This design was run with modified .lib files in place of the original ASAP7 PDK's. Gate delays, capacitances and power were changed (see the excerpt below), so these are not the results of the original ASAP7. The PDK's .lef, .gds and wire RC files are unchanged.

`config.mk`:
```
export PLATFORM = asap7
export DESIGN_NAME = ft60x_mode245_tx
export DESIGN_NICKNAME = d
export VERILOG_FILES = /design/src/rtl/ft60x_mode245_tx.sv
export SDC_FILE = /design/constraint.sdc
export NUM_CORES = 1
export LEC_CHECK = 0
export BC_NLDM_LIB_FILES = /design/modified/asap7sc7p5t_AO_RVT_FF_nldm_211120.lib /design/modified/asap7sc7p5t_INVBUF_RVT_FF_nldm_220122.lib /design/modified/asap7sc7p5t_OA_RVT_FF_nldm_211120.lib /design/modified/asap7sc7p5t_SIMPLE_RVT_FF_nldm_211120.lib /design/modified/asap7sc7p5t_SEQ_RVT_FF_nldm_220123.lib
export BUFFER_PORTS_ARGS = -buffer_cell BUFx2_ASAP7_75t_R
export CAP_MARGIN = 20
export CORE_AREA = 1.5 1.5 38.3 23.9
export CORNER = BC
export CTS_CLUSTER_DIAMETER = 8
export DETAILED_ROUTE_END_ITERATION = 8
export DIE_AREA = 0 0 39.8 25.4
export PLACE_DENSITY = 0.56
export SLEW_MARGIN = 20
export SYNTH_ARGS = -nofsm -noshare
export SYNTH_HDL_FRONTEND = slang
export SYNTH_SLANG_ARGS = --single-unit
```
`constraint.sdc`:
```
# times in ps, capacitances in fF
create_clock -name clk -period 340 [get_ports clk]
set_input_delay 17 -clock clk [delete_from_list [all_inputs] [get_ports clk]]
set_output_delay 17 -clock clk [all_outputs]
set_load 3 [all_outputs]
```
`src/rtl/ft60x_mode245_tx.sv`:
```
// ft60x_mode245_tx
// Transmit engine for FT600/FT601 245 synchronous FIFO mode. Producer words
// are buffered in a small circular FIFO and burst to the chip while ft_txe
// permits. A word is committed only on an edge where ft_wr=0 and ft_txe=0.
// If ft_txe rises mid-burst, the word on the bus stays at the FIFO head and
// is re-driven on the next burst.
//
// Ports:
//   clk, rst            FT CLKOUT; asynchronous active-low reset
//   in_data/in_be       producer word and byte enables
//   in_valid/in_ready   producer handshake (in_ready = FIFO not full)
//   fifo_level          stored words, including the word on the bus
//   tx_words            committed word count (wraps)
//   ft_data/ft_be       bus data/byte enables, driven when ft_data_oe=1
//   ft_txe              chip can accept data (active-low)
//   ft_wr               write strobe (active-low)
//   ft_oe, ft_rd        tied high (no receive path)
//
// state | meaning
// IDLE  | bus released, ft_wr=1; waiting for ft_txe=0 and data
// WRITE | bus driven, ft_wr=0; a word commits on each edge with ft_txe=0
module ft60x_mode245_tx #(
  parameter int DATA_WIDTH = 16,
  parameter int BE_WIDTH   = DATA_WIDTH / 8,
  parameter int FIFO_AW    = 4
) (
  input  logic                  clk,
  input  logic                  rst,
  input  logic [DATA_WIDTH-1:0] in_data,
  input  logic [BE_WIDTH-1:0]   in_be,
  input  logic                  in_valid,
  output logic                  in_ready,
  output logic [FIFO_AW:0]      fifo_level,
  output logic [31:0]           tx_words,
  output logic [DATA_WIDTH-1:0] ft_data,
  output logic [BE_WIDTH-1:0]   ft_be,
  output logic                  ft_data_oe,
  input  logic                  ft_txe,
  output logic                  ft_wr,
  output logic                  ft_oe,
  output logic                  ft_rd
);

  localparam int DEPTH = 1 << FIFO_AW;
  localparam int EW    = DATA_WIDTH + BE_WIDTH;
  localparam logic [FIFO_AW:0] FULL_LEVEL = (FIFO_AW + 1)'(DEPTH);
  localparam logic [FIFO_AW:0] ONE_LEVEL  = (FIFO_AW + 1)'(1);

  typedef enum logic {
    IDLE  = 1'b0,
    WRITE = 1'b1
  } state_t;

  state_t state, state_next;

  logic [EW-1:0]      mem [DEPTH];
  logic [FIFO_AW-1:0] wr_ptr;
  logic [FIFO_AW-1:0] rd_ptr;
  logic [FIFO_AW:0]   level;

  logic          push;
  logic          pop;
  logic          load;
  logic          load_next;
  logic [EW-1:0] head_word;
  logic [EW-1:0] next_word;
  logic [EW-1:0] load_word;

  assign ft_oe      = 1'b1;
  assign ft_rd      = 1'b1;
  assign in_ready   = (level != FULL_LEVEL);
  assign fifo_level = level;

  assign push = in_valid & in_ready;
  assign pop  = (state == WRITE) & ~ft_txe;

  assign head_word = mem[rd_ptr];
  // When only one word remains, its successor is the word being pushed on
  // this same edge; it is not in the array yet, so take it from the input.
  assign next_word = (level == ONE_LEVEL) ? {in_be, in_data}
                                          : mem[rd_ptr + FIFO_AW'(1)];
  assign load_word = load_next ? next_word : head_word;

  always_comb begin
    state_next = state;
    load       = 1'b0;
    load_next  = 1'b0;
    case (state)
      IDLE: begin
        if (!ft_txe && (level != '0)) begin
          state_next = WRITE;
          load       = 1'b1;
        end
      end
      WRITE: begin
        if (!ft_txe) begin
          // remaining after pop = level - 1 + push
          if ((level > ONE_LEVEL) || push) begin
            load      = 1'b1;
            load_next = 1'b1;
          end else begin
            state_next = IDLE;
          end
        end else begin
          // no commit: head is kept and re-loaded when the next burst starts
          state_next = IDLE;
        end
      end
      default: state_next = IDLE;
    endcase
  end

  always_ff @(posedge clk or negedge rst) begin
    if (!rst) begin
      state      <= IDLE;
      ft_wr      <= 1'b1;
      ft_data_oe <= 1'b0;
      ft_data    <= '0;
      ft_be      <= '0;
    end else begin
      state      <= state_next;
      ft_wr      <= (state_next != WRITE);
      ft_data_oe <= (state_next == WRITE);
      if (load) begin
        {ft_be, ft_data} <= load_word;
      end
    end
  end

  always_ff @(posedge clk) begin
    if (push) begin
      mem[wr_ptr] <= {in_be, in_data};
    end
  end

  always_ff @(posedge clk or negedge rst) begin
    if (!rst) begin
      wr_ptr   <= '0;
      rd_ptr   <= '0;
      level    <= '0;
      tx_words <= '0;
    end else begin
      if (push) begin
        wr_ptr <= wr_ptr + FIFO_AW'(1);
      end
      if (pop) begin
        rd_ptr   <= rd_ptr + FIFO_AW'(1);
        tx_words <= tx_words + 32'd1;
      end
      case ({push, pop})
        2'b10:   level <= level + ONE_LEVEL;
        2'b01:   level <= level - ONE_LEVEL;
        default: level <= level;
      endcase
    end
  end

endmodule

```
`asap7_excerpts/config.mk`:
```
# Excerpt of asap7/config.mk
# The design's config.mk overrides what is set with ?=.
export DONT_USE_CELLS          = *x1p*_ASAP7* *xp*_ASAP7*
export DONT_USE_CELLS          += SDF* ICG*
export PLACE_DENSITY ?= 0.60
export MIN_ROUTING_LAYER       ?= M2
export MIN_CLK_ROUTING_LAYER   ?= M4
export MAX_ROUTING_LAYER       ?= M7
```
`asap7_excerpts/tech.lef`:
```
# Excerpt of asap7/lef/asap7_tech_1x_201209.lef
LAYER M1
  TYPE ROUTING ;
  DIRECTION VERTICAL ;
  PITCH 0.036 ;
  WIDTH 0.018 ;
END M1
LAYER M2
  TYPE ROUTING ;
  DIRECTION HORIZONTAL ;
  WIDTH 0.018 ;
  PITCH 0.045 0.036 ;
END M2
LAYER M3
  TYPE ROUTING ;
  DIRECTION VERTICAL ;
  PITCH 0.036 ;
  WIDTH 0.018 ;
END M3
LAYER M4
  TYPE ROUTING ;
  DIRECTION HORIZONTAL ;
  PITCH 0.048 ;
  WIDTH 0.024 ;
END M4
LAYER M5
  TYPE ROUTING ;
  DIRECTION VERTICAL ;
  PITCH 0.048 ;
  WIDTH 0.024 ;
END M5
LAYER M6
  TYPE ROUTING ;
  DIRECTION HORIZONTAL ;
  PITCH 0.064 ;
  WIDTH 0.032 ;
END M6
LAYER M7
  TYPE ROUTING ;
  DIRECTION VERTICAL ;
  PITCH 0.064 ;
  WIDTH 0.032 ;
  TYPE ROUTING ;
  DIRECTION VERTICAL ;
END M7
# Excerpt of asap7/lef/asap7sc7p5t_28_R_1x_220121a.lef
SITE asap7sc7p5t
  CLASS CORE ;
  SIZE 0.054 BY 0.270 ;
END asap7sc7p5t
```
`asap7_excerpts/setRC.tcl`:
```
# Excerpt of asap7/setRC.tcl
# kohm/um and fF/um, for estimates until the routed wires are extracted.
set_layer_rc -layer M2 -resistance 4.62311E-02 -capacitance 1.84542E-01
set_layer_rc -layer M3 -resistance 3.63251E-02 -capacitance 1.53955E-01
set_layer_rc -layer M4 -resistance 2.03083E-02 -capacitance 1.89434E-01
set_layer_rc -layer M5 -resistance 1.93005E-02 -capacitance 1.71593E-01
set_layer_rc -layer M6 -resistance 1.18619E-02 -capacitance 1.76146E-01
set_layer_rc -layer M7 -resistance 1.25311E-02 -capacitance 1.47030E-01
set_wire_rc -signal -resistance 3.23151E-02 -capacitance 1.73323E-01
set_wire_rc -clock -resistance 5.13971E-02 -capacitance 1.44549E-01
```
`asap7_excerpts/modified/cells.lib`:
```
/* modified .lib (not the original values) */
/* An excerpt, not the whole library; the values are the modified ones that the flow read. It holds,
   for a selection of cell families, the type with the most instances after synthesis. It also
   covers part of the worst setup path after synthesis. Some of that path's arcs have their delay
   table, with only the index points near the path's slews and loads. Of an arc's conditions, only
   those that set its delay on the path are kept. The other tables are samples, cut to their first
   index points. All files have the units and conditions of the first. Other cells, attributes and
   tables are omitted. */
/* /design/modified/asap7sc7p5t_AO_RVT_FF_nldm_211120.lib (modified) */
library (asap7sc7p5t_AO_RVT_FF_nldm_211120) {
  delay_model : table_lookup;
  capacitive_load_unit (1,ff);
  leakage_power_unit : "1pW";
  time_unit : "1ps";
  voltage_unit : "1V";
  nom_voltage : 0.77;
  lu_table_template (delay_template_7x7_x1) {
    variable_1 : input_net_transition;
    variable_2 : total_output_net_capacitance;
  }
  power_lut_template (power_template_7x7_x1) {
    variable_1 : input_transition_time;
    variable_2 : total_output_net_capacitance;
  }
  cell (AO21x1_ASAP7_75t_R) {
    area : 0.08748;
    leakage_power () {
      value : 137.785;
    }
    pin (Y) {
      direction : output;
      function : "(A1 * A2) + (B)";
      internal_power () {
        related_pin : "B";
        when : "(!A1 * !A2)";
        rise_power (power_template_7x7_x1) {
          index_1 ("5, 10, 20");
          index_2 ("0.72, 1.44");
          values ( \
            "0.144493, 0.151291", \
            "0.137555, 0.143149", \
            "0.133493, 0.138563" \
          );
        }
      }
    }
    pin (A1) {
      direction : input;
      capacitance : 0.79361;
    }
    pin (A2) {
      direction : input;
      capacitance : 0.811741;
    }
    pin (B) {
      direction : input;
      capacitance : 0.812113;
    }
  }
  cell (AO21x2_ASAP7_75t_R) {
    area : 0.10206;
    pin (Y) {
      direction : output;
      function : "(A1 * A2) + (B)";
      timing () {
        related_pin : "B";
        timing_sense : positive_unate;
        timing_type : combinational;
        when : "(!A1 * A2)";
        cell_fall (delay_template_7x7_x1) {
          index_1 ("20, 40");
          index_2 ("1.44, 2.88");
          values ( \
            "26.5125, 29.5567", \
            "31.1639, 34.3262" \
          );
        }
      }
    }
    pin (A1) {
      direction : input;
      capacitance : 0.793133;
    }
    pin (A2) {
      direction : input;
      capacitance : 0.813514;
    }
    pin (B) {
      direction : input;
      capacitance : 0.813838;
    }
  }
}
/* /design/modified/asap7sc7p5t_INVBUF_RVT_FF_nldm_220122.lib (modified) */
library (asap7sc7p5t_INVBUF_RVT_FF_nldm_211120) {
  lu_table_template (delay_template_7x7_x1) {
    variable_1 : input_net_transition;
    variable_2 : total_output_net_capacitance;
  }
  cell (BUFx2_ASAP7_75t_R) {
    area : 0.0729;
    leakage_power () {
      value : 198.311;
    }
    pin (Y) {
      direction : output;
      function : "A";
    }
    pin (A) {
      direction : input;
      capacitance : 0.68668;
    }
  }
  cell (BUFx6f_ASAP7_75t_R) {
    area : 0.1458;
    pin (Y) {
      direction : output;
      function : "A";
      timing () {
        related_pin : "A";
        timing_sense : positive_unate;
        timing_type : combinational;
        cell_rise (delay_template_7x7_x1) {
          index_1 ("5, 10, 20, 40");
          index_2 ("5.76, 11.52, 23.04");
          values ( \
            "23.0522, 28.3103, 37.9677", \
            "25.8571, 31.0696, 40.723", \
            "30.4302, 35.6652, 45.3772", \
            "36.7329, 42.0992, 51.8078" \
          );
        }
      }
    }
    pin (A) {
      direction : input;
      capacitance : 1.58646;
    }
  }
  cell (INVx1_ASAP7_75t_R) {
    area : 0.04374;
    leakage_power () {
      value : 54.7952;
    }
    pin (Y) {
      direction : output;
      function : "!A";
      timing () {
        related_pin : "A";
        timing_sense : negative_unate;
        timing_type : combinational;
        cell_rise (delay_template_7x7_x1) {
          index_1 ("5, 10");
          index_2 ("0.72, 1.44");
          values ( \
            "9.72983, 13.4295", \
            "12.4987, 16.5799" \
          );
        }
      }
    }
    pin (A) {
      direction : input;
      capacitance : 0.881994;
    }
  }
}
/* /design/modified/asap7sc7p5t_OA_RVT_FF_nldm_211120.lib (modified) */
library (asap7sc7p5t_OA_RVT_FF_nldm_211120) {
  lu_table_template (delay_template_7x7_x1) {
    variable_1 : input_net_transition;
    variable_2 : total_output_net_capacitance;
  }
  cell (OA21x2_ASAP7_75t_R) {
    area : 0.10206;
    leakage_power () {
      value : 208.372;
    }
    pin (Y) {
      direction : output;
      function : "(A1 * B) + (A2 * B)";
    }
    pin (A1) {
      direction : input;
      capacitance : 0.816231;
    }
    pin (A2) {
      direction : input;
      capacitance : 0.856007;
    }
    pin (B) {
      direction : input;
      capacitance : 0.839944;
    }
  }
  cell (OA31x2_ASAP7_75t_R) {
    area : 0.2187;
    pin (Y) {
      direction : output;
      function : "(A1 * B1) + (A2 * B1) + (A3 * B1)";
      timing () {
        related_pin : "A3";
        timing_sense : positive_unate;
        timing_type : combinational;
        cell_rise (delay_template_7x7_x1) {
          index_1 ("40, 80, 160");
          index_2 ("5.76, 11.52, 23.04");
          values ( \
            "62.3128, 77.2033, 105.244", \
            "73.3667, 88.3719, 116.603", \
            "89.2872, 104.297, 132.578" \
          );
        }
      }
    }
    pin (A1) {
      direction : input;
      capacitance : 1.28945;
    }
    pin (A2) {
      direction : input;
      capacitance : 1.29514;
    }
    pin (A3) {
      direction : input;
      capacitance : 1.52947;
    }
    pin (B1) {
      direction : input;
      capacitance : 0.734136;
    }
  }
}
/* /design/modified/asap7sc7p5t_SIMPLE_RVT_FF_nldm_211120.lib (modified) */
library (asap7sc7p5t_SIMPLE_RVT_FF_nldm_250407) {
  lu_table_template (delay_template_7x7) {
    variable_1 : input_net_transition;
    variable_2 : total_output_net_capacitance;
  }
  power_lut_template (power_template_7x7) {
    variable_1 : input_transition_time;
    variable_2 : total_output_net_capacitance;
  }
  cell (AND2x2_ASAP7_75t_R) {
    area : 0.08748;
    cell_leakage_power : 134.343;
    leakage_power () {
      value : 134.343;
    }
    pin (Y) {
      direction : output;
      function : "(A * B)";
    }
    pin (A) {
      direction : input;
      capacitance : 0.62208;
    }
    pin (B) {
      direction : input;
      capacitance : 0.634712;
    }
  }
  cell (AND3x2_ASAP7_75t_R) {
    area : 0.10206;
    pin (Y) {
      direction : output;
      function : "(A * B * C)";
      timing () {
        related_pin : "C";
        timing_sense : positive_unate;
        timing_type : combinational;
        cell_rise (delay_template_7x7) {
          index_1 ("20, 40");
          index_2 ("1.44, 2.88, 5.76");
          values ( \
            "26.7159, 30.1427, 35.8212", \
            "29.0703, 32.5633, 38.3415" \
          );
        }
      }
    }
    pin (A) {
      direction : input;
      capacitance : 0.719539;
    }
    pin (B) {
      direction : input;
      capacitance : 0.673569;
    }
    pin (C) {
      direction : input;
      capacitance : 0.71007;
    }
  }
  cell (NAND2x1_ASAP7_75t_R) {
    area : 0.08748;
    cell_leakage_power : 155.539;
    leakage_power () {
      value : 155.539;
    }
    pin (Y) {
      direction : output;
      function : "(!A) + (!B)";
    }
    pin (A) {
      direction : input;
      capacitance : 1.20846;
    }
    pin (B) {
      direction : input;
      capacitance : 1.21022;
    }
  }
  cell (NAND3x1_ASAP7_75t_R) {
    area : 0.16038;
    pin (Y) {
      direction : output;
      function : "(!A) + (!B) + (!C)";
      timing () {
        related_pin : "B";
        timing_sense : negative_unate;
        timing_type : combinational;
        cell_rise (delay_template_7x7) {
          index_1 ("20, 40, 80");
          index_2 ("2.88, 5.76");
          values ( \
            "26.2787, 36.4189", \
            "34.4478, 45.4258", \
            "46.5717, 60.7511" \
          );
        }
      }
    }
    pin (A) {
      direction : input;
      capacitance : 1.59116;
    }
    pin (B) {
      direction : input;
      capacitance : 1.5478;
    }
    pin (C) {
      direction : input;
      capacitance : 1.49342;
    }
  }
  cell (NOR2x1_ASAP7_75t_R) {
    area : 0.08748;
    cell_leakage_power : 105.049;
    leakage_power () {
      value : 105.049;
    }
    pin (Y) {
      direction : output;
      function : "(!A * !B)";
      timing () {
        related_pin : "B";
        timing_sense : negative_unate;
        timing_type : combinational;
        cell_fall (delay_template_7x7) {
          index_1 ("10, 20, 40");
          index_2 ("0.72, 1.44");
          values ( \
            "12.0594, 15.4229", \
            "14.9775, 19.4251", \
            "18.8975, 24.6787" \
          );
        }
      }
      internal_power () {
        related_pin : "B";
        rise_power (power_template_7x7) {
          index_1 ("5, 10");
          index_2 ("0.72, 1.44");
          values ( \
            "0.623571, 0.637982", \
            "0.607549, 0.6195" \
          );
        }
      }
    }
    pin (A) {
      direction : input;
      capacitance : 1.15481;
    }
    pin (B) {
      direction : input;
      capacitance : 1.17044;
    }
  }
  cell (OR3x1_ASAP7_75t_R) {
    area : 0.08748;
    cell_leakage_power : 176.92;
    leakage_power () {
      value : 176.92;
    }
    pin (Y) {
      direction : output;
      function : "(A) + (B) + (C)";
      timing () {
        related_pin : "A";
        timing_sense : positive_unate;
        timing_type : combinational;
        cell_rise (delay_template_7x7) {
          index_1 ("5, 10, 20");
          index_2 ("0.72, 1.44");
          values ( \
            "10.4848, 12.6694", \
            "11.9618, 14.1492", \
            "13.9793, 16.1981" \
          );
        }
      }
    }
    pin (A) {
      direction : input;
      capacitance : 0.607936;
    }
    pin (B) {
      direction : input;
      capacitance : 0.570264;
    }
    pin (C) {
      direction : input;
      capacitance : 0.601029;
    }
  }
  cell (TIEHIx1_ASAP7_75t_R) {
    area : 0.04374;
    cell_leakage_power : 1.6778;
    leakage_power () {
      value : 1.6778;
    }
    pin (H) {
      direction : output;
      function : "1";
    }
  }
  cell (XNOR2x2_ASAP7_75t_R) {
    area : 0.16038;
    cell_leakage_power : 381.282;
    leakage_power () {
      value : 381.282;
    }
    pin (Y) {
      direction : output;
      function : "(A * B) + (!A * !B)";
      timing () {
        related_pin : "A";
        timing_sense : non_unate;
        timing_type : combinational;
        cell_rise (delay_template_7x7) {
          index_1 ("5, 10, 20");
          index_2 ("1.44, 2.88");
          values ( \
            "34.0059, 37.7244", \
            "35.9007, 39.6281", \
            "39.2172, 42.9398" \
          );
        }
      }
    }
    pin (A) {
      direction : input;
      capacitance : 1.07142;
    }
    pin (B) {
      direction : input;
      capacitance : 1.0042;
    }
  }
}
/* /design/modified/asap7sc7p5t_SEQ_RVT_FF_nldm_220123.lib (modified) */
library (asap7sc7p5t_SEQ_RVT_FF_nldm_220123) {
  lu_table_template (delay_template_7x7) {
    variable_1 : input_net_transition;
    variable_2 : total_output_net_capacitance;
  }
  power_lut_template (passive_power_template_7x1) {
    variable_1 : input_transition_time;
  }
  cell (DFFASRHQNx1_ASAP7_75t_R) {
    area : 0.37908;
    pin (QN) {
      direction : output;
      function : "IQN";
      timing () {
        related_pin : "CLK";
        timing_sense : non_unate;
        timing_type : rising_edge;
        cell_fall (delay_template_7x7) {
          index_1 ("5, 10, 20");
          index_2 ("2.88, 5.76");
          values ( \
            "60.7836, 73.3069", \
            "62.7829, 75.3024", \
            "66.4288, 78.949" \
          );
        }
      }
    }
    pin (CLK) {
      direction : input;
      capacitance : 0.523278;
    }
    pin (D) {
      direction : input;
      capacitance : 0.648366;
    }
    pin (RESETN) {
      direction : input;
      capacitance : 0.835025;
    }
    pin (SETN) {
      direction : input;
      capacitance : 1.21104;
    }
    ff (IQN,IQNN) {
      clear : "!SETN";
      clocked_on : "CLK";
      next_state : "!D";
      preset : "!RESETN";
    }
  }
  cell (DFFHQNx1_ASAP7_75t_R) {
    area : 0.2916;
    leakage_power () {
      value : 203.442;
    }
    pin (QN) {
      direction : output;
      function : "IQN";
    }
    pin (CLK) {
      direction : input;
      capacitance : 0.54289;
      internal_power () {
        when : "(!D * !QN)";
        fall_power (passive_power_template_7x1) {
          index_1 ("5, 10");
          values ( \
            "0.883225, 0.876096" \
          );
        }
      }
    }
    pin (D) {
      direction : input;
      capacitance : 0.646204;
    }
    ff (IQN,IQNN) {
      clocked_on : "CLK";
      next_state : "!D";
    }
  }
}
```
# results with the modified .lib
Yosys cells after proc, flatten, opt, wreduce, memory -nomap -nowiden
Memories as Yosys holds them, arrays and structs flattened.
Index checks and enable logic that the tools add are counted.
{"block": "op_classes", "n_addsub": 5, "n_mul": 0, "n_div": 0, "n_lt_le_gt_ge": 1, "n_eq_ne": 4, "shift": 0, "mux": 10, "n_bitwise": 5, "n_reduce_logical": 5}
{"operator": "18-bit two-way mux", "count": 2}
{"operator": "32-bit by 1-bit adder with 32-bit output (second input constant)", "count": 1}
{"operator": "5-bit case mux with 2 select lines", "count": 1}
{"operator": "4-bit by 1-bit adder with 4-bit output (second input constant)", "count": 2}
{"operator": "1-bit two-way mux", "count": 6}
{"operator": "5-bit by 1-bit adder with 5-bit output (second input constant)", "count": 1}
{"operator": "5-bit by 1-bit equality test with 1-bit output (second input constant)", "count": 1}
{"operator": "5-bit by 1-bit > comparator with 1-bit output (second input constant)", "count": 1}
{"operator": "5-bit inequality test (second input constant)", "count": 1}
{"operator": "5-bit nonzero test", "count": 1}
{"operator": "5-bit by 1-bit subtractor with 5-bit output (second input constant)", "count": 1}
{"operator": "1-bit inverter", "count": 3}
{"operator": "1-bit bitwise AND", "count": 2}
{"operator": "2-bit by 1-bit equality test with 1-bit output (second input constant)", "count": 1}
{"operator": "2-bit equality test (second input constant)", "count": 1}
{"operator": "1-bit case mux with 2 select lines", "count": 1}
{"operator": "2-bit nonzero test", "count": 1}
{"operator": "1-bit logical AND", "count": 1}
{"operator": "1-bit logical NOT", "count": 1}
{"operator": "1-bit logical OR", "count": 1}
{"block": "totals", "regBits": 65, "latch_bits": 0, "ramBits": 288, "mem_bits_ro": 0, "word_cells": 39, "mem_count": 1}
{"memory": "mem", "depth": 16, "width": 18, "rd": 2, "rd_clocked_by_memory_dff": 0, "write_ports": 1, "line_no": "56", "text": "logic [EW-1:0] mem [DEPTH];"}

Longest topological paths before layout
{"block": "logic_depth", "word_depth": 7, "ltp_mapped": 10}

Least setup slack after synthesis
No wires, ideal clock.
{"block": "synth_path", "path_type": "register to register", "from": "reg level[2] (netlist: fifo_level[2])", "to": "mem mem[4][12] (netlist bit)", "arrival_time_ps": 373.7, "required_time_ps": 327.3, "slack_ps": -46.4, "path_stages_with_launch": 10, "path_buffers": 3, "period_less_slack_ps": 386.4, "path_cell_list": "DFFASRHQNx1 NAND3x1 OA31x2 AND3x1 BUFx6f AND3x2 BUFx12f BUFx12f NOR2x1 AO21x2"}
{"block": "synth_via", "elab_chain_len": 4}
{"item": "start, declared", "line_no": "59", "text": "logic [FIFO_AW:0] level;"}
{"item": "start signal, assigned", "line_no": "151", "text": "2'b10: level <= level + ONE_LEVEL;"}
{"item": "start signal, assigned", "line_no": "152", "text": "2'b01: level <= level - ONE_LEVEL;"}
{"item": "start signal, assigned", "line_no": "153", "text": "default: level <= level;"}
{"item": "5-bit inequality test", "line_no": "71", "text": "assign in_ready = (level != FULL_LEVEL);"}
{"item": "1-bit bitwise AND", "line_no": "74", "text": "assign push = in_valid & in_ready;"}
{"item": "1-bit two-way mux", "line_no": "131", "text": "if (push) begin"}
{"item": "1-bit two-way mux (implied by the code)", "line_no": "132", "text": "mem[wr_ptr] <= {in_be, in_data};"}
{"item": "end, declared", "line_no": "56"}
No other way between the ends.

Final worst setup path
{"block": "layout_path", "from": "reg rd_ptr[1]", "to": "reg ft_data[15]"}
{"block": "layout_via", "elab_chain_len": 4}
{"item": "start, declared", "line_no": "58", "text": "logic [FIFO_AW-1:0] rd_ptr;"}
{"item": "start signal, assigned", "line_no": "147", "text": "rd_ptr <= rd_ptr + FIFO_AW'(1);"}
{"item": "4-bit by 1-bit adder with 4-bit output", "line_no": "81", "text": ": mem[rd_ptr + FIFO_AW'(1)];"}
{"item": "memory read 16 x 18 bit (*)"}
{"item": "18-bit two-way mux", "line_no": "80", "text": "assign next_word = (level == ONE_LEVEL) ? {in_be, in_data}"}
{"item": "18-bit two-way mux (*)", "line_no": "82", "text": "assign load_word = load_next ? next_word : head_word;"}
{"item": "end signal, assigned", "line_no": "125", "text": "{ft_be, ft_data} <= load_word;"}
{"item": "end, declared", "line_no": "35", "text": "output logic [DATA_WIDTH-1:0] ft_data,"}
Every way passes the cells marked *; elsewhere a longest branch is shown, timed or not.
A chain may end at the register's enable or synchronous reset.

The excerpt's cells in the synthesized netlist
{"cell": "DFFHQNx1", "count": 288, "total_area_um2": 83.981}
{"cell": "AO21x1", "count": 272, "total_area_um2": 23.795}
{"cell": "NOR2x1", "count": 209, "total_area_um2": 18.283}
{"cell": "NAND2x1", "count": 193, "total_area_um2": 16.884}
{"cell": "INVx1", "count": 182, "total_area_um2": 7.961}
{"cell": "OA21x2", "count": 179, "total_area_um2": 18.269}
{"cell": "BUFx2", "count": 160, "total_area_um2": 11.664}
{"cell": "AND2x2", "count": 81, "total_area_um2": 7.086}
{"cell": "OR3x1", "count": 81, "total_area_um2": 7.086}
{"cell": "DFFASRHQNx1", "count": 65, "total_area_um2": 24.640}
{"cell": "XNOR2x2", "count": 35, "total_area_um2": 5.613}
{"cell": "AO21x2", "count": 14, "total_area_um2": 1.429}
{"cell": "BUFx6f", "count": 3, "total_area_um2": 0.437}
{"cell": "OA31x2", "count": 2, "total_area_um2": 0.437}
{"cell": "NAND3x1", "count": 2, "total_area_um2": 0.321}
{"cell": "AND3x2", "count": 2, "total_area_um2": 0.204}
{"cell": "TIEHIx1", "count": 1, "total_area_um2": 0.044}
{"cell": "types not in the excerpt (31)", "count": 448, "total_area_um2": 54.485}
{"cell": "all cells", "count": 2217, "total_area_um2": 282.619}

Slew, load and delay along the worst setup path after synthesis
No wires, ideal clock.
{"block": "synth_launch", "path_type": "register to register", "launch_clk_at_ps": 0.0}
{"cell": "DFFASRHQNx1", "pins": "CLK to QN", "edge_in_out": "rise to fall", "in_slew_ps": 0.0, "fanout": 6, "output_load_fF": 5.45, "cell_delay_ps": 69.9}
{"cell": "NAND3x1", "pins": "B to Y", "edge_in_out": "fall to rise", "in_slew_ps": 50.7, "fanout": 3, "output_load_fF": 2.93, "cell_delay_ps": 37.9}
{"cell": "OA31x2", "pins": "A3 to Y", "edge_in_out": "rise to rise", "in_slew_ps": 44.6, "fanout": 9, "output_load_fF": 7.02, "cell_delay_ps": 66.8}
{"cell": "AND3x1", "pins": "C to Y", "edge_in_out": "rise to rise", "in_slew_ps": 47.6, "fanout": 1, "output_load_fF": 1.59, "cell_delay_ps": 28.5}
{"cell": "BUFx6f", "pins": "A to Y", "edge_in_out": "rise to rise", "in_slew_ps": 17.4, "fanout": 8, "output_load_fF": 9.86, "cell_delay_ps": 33.0}
{"cell": "AND3x2", "pins": "C to Y", "edge_in_out": "rise to rise", "in_slew_ps": 24.1, "fanout": 1, "output_load_fF": 3.10, "cell_delay_ps": 31.1}
{"cell": "BUFx12f", "pins": "A to Y", "edge_in_out": "rise to rise", "in_slew_ps": 18.8, "fanout": 9, "output_load_fF": 14.04, "cell_delay_ps": 32.3}
{"cell": "BUFx12f", "pins": "A to Y", "edge_in_out": "rise to rise", "in_slew_ps": 21.7, "fanout": 10, "output_load_fF": 11.70, "cell_delay_ps": 32.2}
{"cell": "NOR2x1", "pins": "B to Y", "edge_in_out": "rise to fall", "in_slew_ps": 19.4, "fanout": 1, "output_load_fF": 0.81, "cell_delay_ps": 15.4}
{"cell": "AO21x2", "pins": "B to Y", "edge_in_out": "fall to fall", "in_slew_ps": 27.5, "fanout": 1, "output_load_fF": 0.64, "cell_delay_ps": 26.5}
{"block": "synth_path_end", "arrival_time_ps": 373.7, "required_time_ps": 327.3, "slack_ps": -46.4}

# results with the modified .lib
==> run_results.csv <==
group,metric,value,unit
sta,slew_viol_final,0,
pwr,irDropWorstVdd,11900,uV
grt,grt_pass1_vias,20300,
sta,fin_crit,422,ps
synth,netlist-cell-type-count,48,
critical_path,slowest_stage,"DFFASRHQNx1",
die,rows,82,
critical_path,crit_type,"reg -> reg",
pwr,clockPowerShare,10.1,%
clock_network,cts_tree,"done",
flow_run,max_cap_viol_count,0,
critical_path,critPathMaxFanout,28,
pwr,swShare,39.8,%
sta,relSlewSlack,41.1,%
min_path,hold_class,"in -> reg",
route,vias_per_cell,8.77,
status,status,"complete, but fails checks",
clock_network,ctsLongestPathBuffers,3,
critical_path,critPathLaunchType,"flip-flop",
final_layout,final_layout_size_suffix_gt1_share,49.3,%
final_layout,multi_input_comb_area,168,um2
clock_network,clock_latency,150,ps
critical_path,worstPathArrival,562,ps
route,drt-initial-drc-count,680,
critical_path,critPathMaxStageDelay,72,ps
synth,ys_warn_count,1,
route,firstDrtPassIters,4,
critical_path,critical_path.cell_chain,"BUFx6f -> INVx8 -> BUFx12f -> OAI21x1 -> OA211x2 -> OA21x2 -> OR4x1 -> AO32x1",
sta,finalHoldViolCount,0,
clock_network,ctsHtreeMaxLevel,1,
sta,finalCritPeriodShare,124,%
critical_path,worstSetupEndpointType,"flip-flop",
synth,syn_avg_cell_area,0.127,um2
synth,synth_area_leaders,"DFFHQNx1 30%, DFFASRHQNx1 8.7%, AO21x1 8.4%",
sta,setup_viol,284,
final_layout,layout_commonest_cell,"DFFHQNx1",
synth,synth_cells,2217,
final_layout,area_delta_synth_final,27.3,%
die,io_pins,82,
synth,seq_area_frac_synth,38.4,%
final_layout,antenna_cells,0,
pwr,seqPwrFrac,32.6,%
pwr,internal_power,8.57,mW
synth,synth.ff_latch_count,353,
route,ant_nets,0,
clock_network,cts_sinks,353,
pwr,p_sw,5.65,mW
sta,worst_pin_slew,189,ps
placed_design,portBuffers,79,
min_path,worstHoldStart,"in_data[2]",
grt,grt_pass1_wl,14500,um
critical_path,worstPathRequired,480,ps
route,vias,24600,
placed_design,place.gp.congestion,0.602,
sta,fmax,2.37,GHz
route,totalWireLength,10700,um
critical_path,cp-startpoint,"rd_ptr[1]",
grt,grt_max_degree,45,
final_layout,fillers,3894,
critical_path,reg2reg_from,"rd_ptr[1]",
clock_network,numCtsBuffers,23,
die,coreArea,814,um2
sta,setup_ws,-81.5,ps
sta,whs,9.79,ps
route,drc,0,
pwr,p_per_area,39500,mW/mm2
final_layout,fin_nets,2603,
clock_network,cts.clk_slew.worst_paths,29,ps
die,chipWidth,39.8,um
placed_design,dp_slack,-73.8,ps
sta,clock_skew,16.0,ps
route,avgRoutedWirePerCell,3.81,um
final_layout,final_cell_mix,"288 x DFFHQNx1, 271 x AO21x1, 179 x OA21x2",
synth,synth_top_area_share,29.7,%
pwr,power_frac_comb,57.3,%
placed_design,dp_hpwl,6270,um
synth,synth_largest_area_cell,"DFFHQNx1",
die,dieArea,0.00101,mm2
pwr,power.leakage,469,nW
die,dieHeight,25.4,um
synth,syn_area,283,um2
status,violations,"setup timing",
clock_network,cts_root_buffer,"BUFx8",
grt,grt_usage,12.2,%
sta,rsz0062_at_grt,"true",
grt,grt-ovfl-total,0,
die,initial_core_util,34.7,%
final_layout,ff_latch_area,109,um2
-- routing by layer --
layer	track usage, %	wire [um]	up-vias
M1	-	-	8296
M2	30.5	4080	13600
M3	20.8	4340	2448
M4	7.46	2050	239
M5	1.29	192	20
M6	0	17	0
M7	0	0	-
-- worst max-delay path, delay by kind of cell (launching register included) --
family	cells	cell delay, ps
AOI/OAI and AO/OA	4	157
DFF	1	72
buffers and inverters	3	119
and+or+nand+nor	1	27
-- power by group through the flow --
stage	registers [mW]	clock network (mW)	logic, mW
after floorplan	4.39	0	5.94
after global placement	4.53	0	7.00
after detailed placement	4.53	0	7.03
after CTS	4.58	1.44	7.83
after global routing	4.68	1.49	8.31
final	4.64	1.44	8.15
-- cell usage after synthesis (all sizes together) --
cell	count
AO211	1
AND5	1
TIEHI	1
AO21	286
OA222	7
AND2	83
OR2	25
DFFHQN	288
BUF	208
XNOR2	35
OAI21	35
INV	184
OR4	27
DFFASRHQN	65
AO31	1
NAND3	2
AND4	6
OA33	12
NAND2	198
OA211	113
AO221	40
AO33	2
OR5	3
AO22	2
AOI21	26
OR3	81
OA22	6
OA221	1
NOR2	209
AOI221	2
OA21	179
OA31	2
AND3	26
AO32	26
AO222	8
AOI22	2
AOI211	7
OAI22	17
-- cell families after synthesis --
logic type | Yosys count | share of synthesized area, %
AO/OA/AOI/OAI | 775 | 29.7
AND/OR/NAND/NOR | 661 | 20.9
buffers and inverters | 392 | 8.97
flip-flops | 353 | 38.4
XOR/XNOR | 35 | 1.99
other | 1 | 0.0155
-- worst paths after layout --
path	slack [ps]	to	cells after the start
max	-82	ft_data[15]	8
min reg2reg	59	mem[10][6]	1
min in group asynchronous	14	tx_words[6]	6
max in group asynchronous	183	ft_data[13]	7
min	10	mem[11][2]	5
max reg2reg	-82	ft_data[15]	8
-- final cells by class --
class                      instances  area share [%]
multi-input combinational       1495            46.8
sequential                       353            30.2
clock inverter                    19            1.33
clock buffer                      23            1.93
timing repair buffer             457            14.9
tie                               67           0.814
tap                              206            1.67
inverter                         184            2.37
-- sequential cells by signal, summed over array words and instances (netlist names) --
register	cells
rd_ptr	4
mem	288
ft_be	2
fifo_level	5
tx_words	32
ft_data	16
ft_wr	1
wr_ptr	4
state	1
-- through the flow --
step	utilization [%]	cells	setup TNS, ps	total power, mW	cell area, um2
4_1_cts	43.4	2787	-6475	13.8	353
2_1_floorplan	-	2283	-5713	10.3	294
3_5_place_dp	37.8	2583	-3479	11.6	308
3_3_place_gp	37.8	2583	-3217	11.5	308
5_1_grt	44.2	2804	-8880	14.5	360
6_report	44.2	2804	-7609	14.2	360
-- repair_timing --
item / CTS / global route
setup buffers: 39 / 18
pin swaps: 20 / 20
hold buffers: 71 / 0
setup endpoints to repair: 289 / 304
gates cloned: 53 / 2
gates resized for setup: 347 / 98
endpoints found under the hold margin: 396 / 0
(Power assumes the default switching activity.)
